$ cat src/rtl/rv32i_pkg.sv
// Shared RV32I encoding constants: op classes, opcodes and immediate formats.
package rv32i_pkg;

    // Instruction class as presented on the loader's input stream
    typedef enum logic [3:0] {
        OP_LOAD   = 4'd0,
        OP_STORE  = 4'd1,
        OP_RTYPE  = 4'd2,
        OP_BRANCH = 4'd3,
        OP_ITYPE  = 4'd4,
        OP_JAL    = 4'd5,
        OP_JALR   = 4'd6,
        OP_LUI    = 4'd7,
        OP_AUIPC  = 4'd8
    } op_class_t;

    // 7-bit major opcodes, identical to the main decoder's table
    localparam logic [6:0] OPC_LOAD   = 7'b0000011;
    localparam logic [6:0] OPC_STORE  = 7'b0100011;
    localparam logic [6:0] OPC_OP     = 7'b0110011;
    localparam logic [6:0] OPC_BRANCH = 7'b1100011;
    localparam logic [6:0] OPC_OP_IMM = 7'b0010011;
    localparam logic [6:0] OPC_JAL    = 7'b1101111;
    localparam logic [6:0] OPC_JALR   = 7'b1100111;
    localparam logic [6:0] OPC_LUI    = 7'b0110111;
    localparam logic [6:0] OPC_AUIPC  = 7'b0010111;

    // Immediate layout; FMT_R marks classes that carry no immediate
    typedef enum logic [2:0] {
        FMT_I,
        FMT_S,
        FMT_B,
        FMT_J,
        FMT_U,
        FMT_R
    } imm_fmt_t;

    // Immediate format used by each op class
    function automatic imm_fmt_t fmt_of(logic [3:0] op);
        case (op)
            OP_LOAD, OP_ITYPE, OP_JALR: return FMT_I;
            OP_STORE:                   return FMT_S;
            OP_BRANCH:                  return FMT_B;
            OP_JAL:                     return FMT_J;
            OP_LUI, OP_AUIPC:           return FMT_U;
            default:                    return FMT_R;
        endcase
    endfunction

endpackage

$ cat src/rtl/instr_encode.sv
// Combinational RV32I encoder: op class plus fields -> machine word and illegal flag.
module instr_encode
    import rv32i_pkg::*;
(
    input  logic [3:0]  op,
    input  logic [2:0]  funct3,
    input  logic        funct7b5,
    input  logic [4:0]  rd,
    input  logic [4:0]  rs1,
    input  logic [4:0]  rs2,
    input  logic [31:0] imm,
    output logic [31:0] word,
    output logic        illegal
);

    imm_fmt_t fmt;
    logic     is_shift;
    logic     fits_12;
    logic     fits_b;
    logic     fits_j;
    logic     imm_ok;

    assign fmt      = fmt_of(op);
    assign is_shift = (op == OP_ITYPE) && (funct3 == 3'b001 || funct3 == 3'b101);
    // Sign-extension checks: all bits above the field's sign bit must agree
    assign fits_12  = (imm[31:11] == '0) || (imm[31:11] == '1);
    assign fits_b   = ((imm[31:12] == '0) || (imm[31:12] == '1)) && !imm[0];
    assign fits_j   = ((imm[31:20] == '0) || (imm[31:20] == '1)) && !imm[0];

    // Immediate legality for the selected format
    always_comb begin
        imm_ok = 1'b1;
        case (fmt)
            FMT_I:   imm_ok = is_shift ? (imm[31:5] == '0) : fits_12;
            FMT_S:   imm_ok = fits_12;
            FMT_B:   imm_ok = fits_b;
            FMT_J:   imm_ok = fits_j;
            FMT_U:   imm_ok = (imm[11:0] == '0);
            default: imm_ok = 1'b1;
        endcase
    end

    // Field assembly per class; unused fields stay zero
    always_comb begin
        word    = '0;
        illegal = !imm_ok;
        case (op)
            OP_LOAD:   word = {imm[11:0], rs1, funct3, rd, OPC_LOAD};
            OP_ITYPE: begin
                if (is_shift)
                    word = {1'b0, funct7b5, 5'b00000, imm[4:0], rs1, funct3, rd, OPC_OP_IMM};
                else
                    word = {imm[11:0], rs1, funct3, rd, OPC_OP_IMM};
            end
            OP_JALR:   word = {imm[11:0], rs1, 3'b000, rd, OPC_JALR};
            OP_STORE:  word = {imm[11:5], rs2, rs1, funct3, imm[4:0], OPC_STORE};
            OP_RTYPE: begin
                word    = {1'b0, funct7b5, 5'b00000, rs2, rs1, funct3, rd, OPC_OP};
                illegal = funct7b5 && !(funct3 == 3'b000 || funct3 == 3'b101);
            end
            OP_BRANCH: word = {imm[12], imm[10:5], rs2, rs1, funct3, imm[4:1], imm[11], OPC_BRANCH};
            OP_JAL:    word = {imm[20], imm[10:1], imm[11], imm[19:12], rd, OPC_JAL};
            OP_LUI:    word = {imm[31:12], rd, OPC_LUI};
            OP_AUIPC:  word = {imm[31:12], rd, OPC_AUIPC};
            default:   illegal = 1'b1;
        endcase
    end

endmodule

$ cat src/rtl/instr_encoder_loader.sv
// Streams encoded RV32I words into consecutive instruction-memory locations.
module instr_encoder_loader
    import rv32i_pkg::*;
#(
    parameter int ADDR_W    = 10,
    parameter int BASE_ADDR = 0
) (
    input  logic              clk,
    input  logic              reset,
    input  logic              start,
    input  logic              finish,
    input  logic              in_valid,
    output logic              in_ready,
    input  logic [3:0]        in_op,
    input  logic [2:0]        in_funct3,
    input  logic              in_funct7b5,
    input  logic [4:0]        in_rd,
    input  logic [4:0]        in_rs1,
    input  logic [4:0]        in_rs2,
    input  logic [31:0]       in_imm,
    output logic              imem_we,
    output logic [ADDR_W-1:0] imem_addr,
    output logic [31:0]       imem_wdata,
    output logic              busy,
    output logic              full,
    output logic              error,
    output logic              done,
    output logic [ADDR_W:0]   count
);

    localparam logic [ADDR_W-1:0] BASE      = ADDR_W'(BASE_ADDR);
    localparam logic [ADDR_W-1:0] LAST_ADDR = '1;

    typedef enum logic [1:0] {
        S_IDLE,
        S_ACTIVE,
        S_FULL,
        S_ERROR
    } state_t;

    state_t            state;
    state_t            state_next;
    logic              done_next;
    logic              accept;
    logic [31:0]       enc_word;
    logic              enc_illegal;
    logic [ADDR_W-1:0] target;

    instr_encode u_encode (
        .op       (in_op),
        .funct3   (in_funct3),
        .funct7b5 (in_funct7b5),
        .rd       (in_rd),
        .rs1      (in_rs1),
        .rs2      (in_rs2),
        .imm      (in_imm),
        .word     (enc_word),
        .illegal  (enc_illegal)
    );

    assign in_ready = (state == S_ACTIVE) && !start && !finish;
    assign accept   = in_valid && in_ready;
    assign busy     = (state == S_ACTIVE);
    assign full     = (state == S_FULL);
    assign error    = (state == S_ERROR);
    // imem_addr advances only after a write is presented, so a beat accepted
    // while a write is still outstanding lands one slot further on.
    assign target   = imem_we ? imem_addr + 1'b1 : imem_addr;

    // Next-state and done-pulse decode
    always_comb begin
        state_next = state;
        done_next  = 1'b0;
        case (state)
            S_IDLE: begin
                if (start) state_next = S_ACTIVE;
            end
            S_ACTIVE: begin
                if (start) begin
                    state_next = S_ACTIVE;
                end else if (finish) begin
                    state_next = S_IDLE;
                    done_next  = 1'b1;
                end else if (accept) begin
                    if (enc_illegal)
                        state_next = S_ERROR;
                    else if (target == LAST_ADDR)
                        state_next = S_FULL;
                end
            end
            S_FULL: begin
                if (start) begin
                    state_next = S_ACTIVE;
                end else if (finish) begin
                    state_next = S_IDLE;
                    done_next  = 1'b1;
                end
            end
            S_ERROR: begin
                if (start) state_next = S_ACTIVE;
            end
            default: state_next = S_IDLE;
        endcase
    end

    // State, write register, address and word counter
    always_ff @(posedge clk) begin
        if (reset) begin
            state      <= S_IDLE;
            done       <= 1'b0;
            imem_we    <= 1'b0;
            imem_wdata <= '0;
            imem_addr  <= BASE;
            count      <= '0;
        end else begin
            state   <= state_next;
            done    <= done_next;
            imem_we <= accept && !enc_illegal;
            if (accept && !enc_illegal)
                imem_wdata <= enc_word;
            // start overrides the post-write increment of an in-flight write
            if (start) begin
                imem_addr <= BASE;
                count     <= '0;
            end else if (imem_we) begin
                if (imem_addr != LAST_ADDR)
                    imem_addr <= imem_addr + 1'b1;
                count <= count + 1'b1;
            end
        end
    end

endmodule

$ cat config.mk
export PLATFORM = ihp-sg13g2
export DESIGN_NAME = instr_encoder_loader
export DESIGN_NICKNAME = d
export VERILOG_FILES = /design/src/rtl/rv32i_pkg.sv /design/src/rtl/instr_encode.sv /design/src/rtl/instr_encoder_loader.sv
export SDC_FILE = /design/constraint.sdc
export NUM_CORES = 1
export LEC_CHECK = 0
export BUFFER_PORTS_ARGS = -buffer_cell sg13g2_buf_2
export CORE_MARGIN = 20
export CORE_UTILIZATION = 30
export CTS_CLUSTER_SIZE = 6
export DETAILED_ROUTE_END_ITERATION = 12
export GPL_ROUTABILITY_DRIVEN = 0
export GPL_TIMING_DRIVEN = 0
export PLACE_DENSITY_LB_ADDON = 0.05
export SKIP_CTS_REPAIR_TIMING = 1
export SLEW_MARGIN = 0
export SYNTH_ARGS = -nofsm -noshare
export SYNTH_HDL_FRONTEND = slang
export SYNTH_HIERARCHICAL = 1
export SYNTH_SLANG_ARGS = --single-unit
$ cat constraint.sdc
create_clock -name clk -period 1.6 [get_ports clk]
set_input_delay 0.32 -clock clk [delete_from_list [all_inputs] [get_ports clk]]
set_output_delay 0.32 -clock clk [all_outputs]
set_load 0.05 [all_outputs]
==> impl_metrics.py, run 1 <==
metrics = {
    "clock_network": {
        "cts-root-buf": "buf_8",
        "clk_latency_ns": 0.29,
        "cts_buffer_depth": 2,
        "cts_buffers": 17,
        "clkSlewWorstSetupHoldPaths_ns": 0.03,
        "htreeDepth": 4,
        "cts_tree": "done",
        "clkSinkCount": 57,
    },
    "power_and_ir_drop": {
        "leakage_nw": 771,
        "powerDensity_nw_per_um2": 451,
        "p_total_mw": 4.37,
        "ir_worst_vdd_mv": 4.35,
    },
    "logic_synthesis": {
        "synthesis.area_um2": 6500,
        "synth.distinct_cells": 36,
        "yosys_warnings": 4,
        "syn_area_per_cell_um2": 14.3,
        "yosysSeqAreaShare_pct": 42.9,
        "ys_seq_elements": 57,
        "netlist_instances": 454,
        "synthFlopType": "dfrbpq_1",
    },
    "sta": {
        "fin_hold_ws_ns": 0.185,
        "rsz0062_at_grt": "yes",
        "period_share_pct": 98.7,
        "drv_fanout": 1,
        "finalHoldViolations": 0,
        "tns_ns": 0,
        "max_freq_mhz": 633,
        "worst_pin_slew_ns": 0.462,
        "layout_min_cycle_time_ns": 1.58,
        "finalSetupViolCount": 0,
        "maxSlewHeadroom_pct": 81.6,
        "maxSlewViolCount": 0,
        "fin_skew_ns": 0.00786,
    },
    "floorplanning": {
        "die_area_um2": 35100,
        "die_width_um": 187,
        "start_util_pct": 30.8,
        "ios": 119,
        "fp.dieH_um": 187,
        "tap_cells": 0,
        "coreArea_um2": 21100,
        "rows": 38,
    },
    "worst_setup_path": {
        "cp_max_fo": 8,
        "critPathLaunchType": "input port",
        "r2r-end": "imem_addr[8]$_SDFFE_PP0P_",
        "crit_type": "in -> reg",
        "worst_ep_required_time_ns": 1.76,
        "cp-end-kind": "flip-flop",
        "cp_data_arrival_time_ns": 1.74,
        "reg2reg_depth": 6,
        "r2r-start": "imem_we$_SDFF_PP0_",
        "r2r_slack_ns": 0.29,
    },
    "min_path": {
        "min_to": "imem_wdata[26]$_SDFFE_PP0P_",
        "min_path_type": "in -> reg",
        "min_path_cells": 2,
        "hold_start": "reset",
    },
    "global_route": {
        "grt_usage_pct": 7.04,
        "grt_pass1_wl_um": 27500,
        "grt_pass1_vias": 3907,
        "grt_max_degree": 17,
        "overflow": 0,
        "antenna_found_initial": 0,
    },
    "drt": {
        "firstDrtPassIters": 4,
        "dr_wl_metal4_um": 439,
        "vias": 3894,
        "finalWirelength_um": 18900,
        "postRouteAntennaNets": 0,
        "drcViolationCount": 0,
        "avgViaCountPerCell": 5.68,
        "wl_metal2_um": 10100,
        "routed-wl-metal3_um": 8350,
        "first_iter_violations": 202,
        "wire_per_inst_um": 27.5,
    },
    "cells_and_area": {
        "regArea_um2": 2790,
        "diodes": 0,
        "nets": 741,
        "final_cells": 686,
        "drive_gt1_share_pct": 31.0,
        "area_delta_synth_final_pct": 48.9,
        "final.fill_count": 1341,
        "multi_input_area_um2": 3480,
    },
    "job": {
        "max_cap_viol_count": 0,
    },
    "placement": {
        "port_buffers": 115,
        "placedCellCount": 649,
        "hpwlAfterDp_um": 15100,
    },
    "run_status": {
        "violations": "max-fanout violations",
        "status": "complete, but fails checks",
    },
}
per-stage QoR:
step | setup WS (ns) | area, um2 | util [%]
finish | 0.0213 | 9690 | 45.9
global route | -0.0614 | 9690 | 45.9
CTS | -0.304 | 8930 | 42.3
detailed placement | -0.607 | 8150 | 38.6
global placement | -0.335 | 7970 | 37.8
floorplan | -0.00277 | 6930 | -
layer usage:
metal | GRT usage, % | part of all wire (%) | vias up
Metal5 | 0 | 0 | -
Metal4 | 0.0380 | 2.3 | 0
Metal3 | 11.2 | 44 | 78
Metal2 | 17.6 | 53 | 1777
Metal1 | - | - | 2039
layout make-up:
type | instances | share of cell area [%]
plain buffers | 29 | 5.15
multi-input cells | 352 | 35.9
inverters | 15 | 0.843
clock buffers | 17 | 7.74
flip-flops and latches | 57 | 28.8
tie cells | 57 | 4.27
repair buffers | 152 | 16.9
clock inverters | 7 | 0.393
critical path: stages:
cell      delay (ns)
buf_16          0.06
buf_16          0.07
or2_1           0.11
buf_8           0.08
or3_1           0.18
nor2_2          0.05
a221oi_1        0.04
a21oi_1         0.09
o21ai_1         0.12
nor2b_2         0.08
and3_1          0.15
buf_8           0.10
buf_16          0.07
buf_16          0.07
nand2_2         0.05
a21oi_2         0.07
synthesized netlist by cell type, types with 6 or more instances:
cell      count  area, um2
nor2_1       32        232
buf_1        15        109
nand2_1      92        668
nor3_1       15        136
xor2_1        7        102
nand2b_1      6       54.4
or2_1        12        109
dfrbpq_1     57       2790
buf_8         6        142
a22oi_1      35        380
nand3_1      13        118
nor4_1        6       65.3
inv_1        15       81.6
xnor2_1       6       87.1
buf_2         6       54.4
nand4_1      12        131
o21ai_1      34        308
and2_1        6       54.4
a21oi_1      45        408
logic make-up after synthesis:
family / Yosys count / synth area share, %
compound gates: 119 / 17.9
simple gates: 220 / 29.3
xor+xnor: 13 / 2.90
flops: 57 / 42.9
other cells: 1 / 0.112
buf+inv: 44 / 6.86
state kept, by name (all words and copies together), names as in the netlist:
name / flops
count: 11
done: 1
imem_addr: 10
imem_wdata: 32
imem_we: 1
state: 2
worst max-delay path by stage:
stage / startpoint / end / slack, ns / cells after the start
3_3_place_gp: in_op[2] / imem_wdata[11]$_SDFFE_PP0P_ / -0.34 / 13
5_1_grt: in_op[0] / imem_wdata[19]$_SDFFE_PP0P_ / -0.06 / 16
3_5_place_dp: in_op[1] / imem_wdata[15]$_SDFFE_PP0P_ / -0.61 / 15
6_report: in_op[0] / imem_wdata[15]$_SDFFE_PP0P_ / 0.02 / 16
2_1_floorplan: in_op[0] / imem_wdata[0]$_SDFFE_PP0P_ / -0.003 / 14
4_1_cts: in_op[1] / imem_wdata[15]$_SDFFE_PP0P_ / -0.30 / 15
placed cells by master (no fill, tap or decap), types with 5 or more instances in the layout:
cell type | Yosys | final
buf_1 | 15 | 41
buf_2 | 6 | 114
nand2b_1 | 6 | 5
nand3_1 | 13 | 13
buf_16 | 1 | 25
xnor2_1 | 6 | 6
nor2_1 | 32 | 31
nand4_1 | 12 | 12
a21oi_2 | 0 | 17
and2_1 | 6 | 5
a22oi_1 | 35 | 35
xor2_1 | 7 | 7
inv_1 | 15 | 22
a21oi_1 | 45 | 28
buf_8 | 6 | 17
nor3_1 | 15 | 14
o21ai_1 | 34 | 34
dfrbpq_1 | 57 | 57
nand2_1 | 92 | 70
nand2_2 | 1 | 23
or2_1 | 12 | 12
tiehi | 1 | 57
power by group:
| part | switching, mW | internal, mW |
|---|---|---|
| registers | 0.00238 | 1.94 |
| clock network | 0.595 | 1.51 |
| logic | 0.190 | 0.138 |
(Power assumes the default switching activity.)
==> inputs of run 2 (changes only) <==
- SYNTH_HIERARCHICAL: 1 -> not set
==> run 2 against run 1 <==
The flow now finishes without violations. Sequential cell count decreased by 1. Count of clock-buffer cells in the layout decreased by 8. Critical path type unchanged. Largest cell class unchanged. Clock power shrank 65%. Global-route usage decreased by 0.11 points. Core utilization shrank 3.8 points. Combinational power grew 38%. Cell count down 3.2%.
==> impl_metrics.py, run 2 <==
metrics = {
    "run_status": {
        "status": "completed",
    },
    "drt": {
        "firstDrtPassIters": 4,
        "finalWirelength_um": 19000,
        "vias": 3883,
        "postRouteAntennaNets": 0,
        "avgViaCountPerCell": 5.85,
        "wire_per_inst_um": 28.6,
        "first_iter_violations": 236,
        "drcViolationCount": 0,
    },
    "power_and_ir_drop": {
        "ir_worst_vdd_mv": 3.60,
        "powerDensity_nw_per_um2": 345,
        "p_total_mw": 3.10,
        "leakage_nw": 814,
    },
    "worst_setup_path": {
        "crit_chain": "buf_8 -> buf_4 -> inv_2 -> buf_4 -> o21ai_1 -> a21oi_2 -> nor2b_2 -> nor4_2 -> buf_4 -> buf_8 -> buf_2 -> o21ai_1 -> a21oi_1",
        "crit_type": "in -> reg",
        "cp-end-kind": "flip-flop",
        "r2r-start": "imem_we$_SDFF_PP0_",
        "reg2reg_depth": 8,
        "cp_data_arrival_time_ns": 1.64,
        "r2r-end": "count[10]$_SDFFE_PP0P_",
        "cpMostUsedCell": "buf_4",
        "critPathLaunchType": "input port",
        "slowest_delay_ns": 0.19,
        "slowest_stage": "nor4_2",
        "r2r_slack_ns": 0.18,
        "cp_max_fo": 8,
        "worst_ep_required_time_ns": 1.65,
    },
    "clock_network": {
        "clkSlewWorstSetupHoldPaths_ns": 0.03,
        "cts_tree": "done",
        "clkSinkCount": 56,
        "cts_buffers": 9,
        "cts-root-buf": "buf_8",
        "clk_latency_ns": 0.18,
        "htreeDepth": 3,
        "cts_buffer_depth": 2,
    },
    "logic_synthesis": {
        "synthesis.area_um2": 6670,
        "syn_area_per_cell_um2": 14.8,
        "synth_common_cells": "o21ai_1, dfrbpq_1, a21oi_1",
        "ys_seq_elements": 56,
        "yosysSeqAreaShare_pct": 41.1,
        "netlist_instances": 451,
        "post-synth-top-count-cell": "o21ai_1",
        "yosys_warnings": 1,
        "synth.distinct_cells": 37,
        "synth_area_leaders": "dfrbpq_1, o21ai_1, a21oi_1",
        "synth_top_area_share_pct": 41.1,
        "synth_top_cell_by_area": "dfrbpq_1",
        "synthFlopType": "dfrbpq_1",
    },
    "global_route": {
        "grt_max_degree": 9,
        "grt_usage_pct": 6.93,
        "grt_pass1_wl_um": 28000,
        "overflow": 0,
        "metal2_usage_pct": 16.8,
        "antenna_found_initial": 0,
        "use_metal4_pct": 0.137,
        "grt_pass1_vias": 4113,
        "grt_util_metal3_pct": 11.4,
        "grt.busiest_layer": "Metal2",
    },
    "sta": {
        "layout_setup_ws_ns": 0.0100,
        "max_freq_mhz": 629,
        "fin_skew_ns": 0.00157,
        "layout_min_cycle_time_ns": 1.59,
        "drv_fanout": 0,
        "worst_pin_slew_ns": 0.290,
        "period_share_pct": 99.4,
        "fin_hold_ws_ns": 0.297,
        "finalHoldViolations": 0,
        "finalSetupViolCount": 0,
        "rsz0062_at_grt": "yes",
        "maxSlewViolCount": 0,
        "maxSlewHeadroom_pct": 88.4,
        "tns_ns": 0,
    },
    "cells_and_area": {
        "final.fill_count": 1392,
        "regMostFlops": "imem_wdata",
        "largest_reg_flops": 31,
        "final_cells": 664,
        "design_area_um2": 8990,
        "mostFrequentLayoutCells": "buf_2, o21ai_1, dfrbpq_1, tiehi, a21oi_1",
        "mostFrequentLayoutCell": "buf_2",
        "final_util_pct": 42.1,
        "area_delta_synth_final_pct": 34.8,
        "nets": 726,
        "reg_top3": "imem_wdata: 31 flops, count: 11 flops, imem_addr: 10 flops",
        "diodes": 0,
        "drive_gt1_share_pct": 28.6,
    },
    "placement": {
        "dpl_cell_area_um2": 8300,
        "placedCellCount": 647,
        "hpwlAfterDp_um": 15600,
        "dpl_worst_slack_ns": -0.600,
        "port_buffers": 114,
    },
    "floorplanning": {
        "coreArea_um2": 21400,
        "die_area_um2": 35800,
        "ios": 119,
        "fp.dieH_um": 189,
        "rows": 38,
        "start_util_pct": 31.2,
        "die_width_um": 189,
        "tap_cells": 0,
    },
    "min_path": {
        "min_to": "imem_wdata[30]$_SDFFE_PP0P_",
        "min_path_type": "reg -> reg",
        "min_path_cells": 2,
        "hold_start": "imem_wdata[30]$_SDFFE_PP0P_",
    },
    "job": {
        "max_cap_viol_count": 0,
    },
}
[run 2: worst max path at each step]
stage                       from                           to  slack [ns]  cells past startpoint
floorplan                 finish  imem_wdata[20]$_SDFFE_PP0P_        0.08                      6
global placement    in_funct3[0]   imem_wdata[9]$_SDFFE_PP0P_       -0.26                     10
detailed placement      in_op[0]  imem_wdata[21]$_SDFFE_PP0P_       -0.60                     12
CTS                     in_op[0]  imem_wdata[13]$_SDFFE_PP0P_       -0.41                     12
global route          in_imm[22]   imem_wdata[9]$_SDFFE_PP0P_       -0.04                     11
finish                  in_op[0]  imem_wdata[22]$_SDFFE_PP0P_        0.01                     13
[run 2: logic make-up after synthesis]
group                     synth area share [%]
AOI/OAI and AO/OA                         20.7
xor gates and xnor gates                  4.57
buffers and inverters                     9.36
DFF                                       41.1
other                                    0.109
and+or+nand+nor                           24.1
[run 2: area by class of cell]
type	count	area, um2	area share, %
Multi-Input combinational cell	339	3410	37.9
Sequential cell	56	2740	30.5
Timing Repair Buffer	151	1590	17.6
Buffer	33	508	5.65
Tie cell	56	406	4.52
Clock buffer	9	212	2.36
Inverter	20	123	1.37
[run 2: critical path, delay by kind of cell]
kind	cells	cell delay, ns
and+or+nand+nor	2	0.30
AOI/OAI and AO/OA	4	0.33
buffers and inverters	7	0.68
[run 2: layer usage]
| metal | vias up | wire length [um] |
|---|---|---|
| Metal5 | - | 0 |
| Metal4 | 0 | 945 |
| Metal3 | 120 | 8770 |
| Metal2 | 1726 | 9270 |
| Metal1 | 2037 | - |
[run 2: report_power, final]
group	switching, mW	total (mW)	internal, mW
clock	0.326	0.741	0.414
sequential	0.00368	1.91	1.91
combinational	0.253	0.452	0.199
total	0.583	3.10	2.52
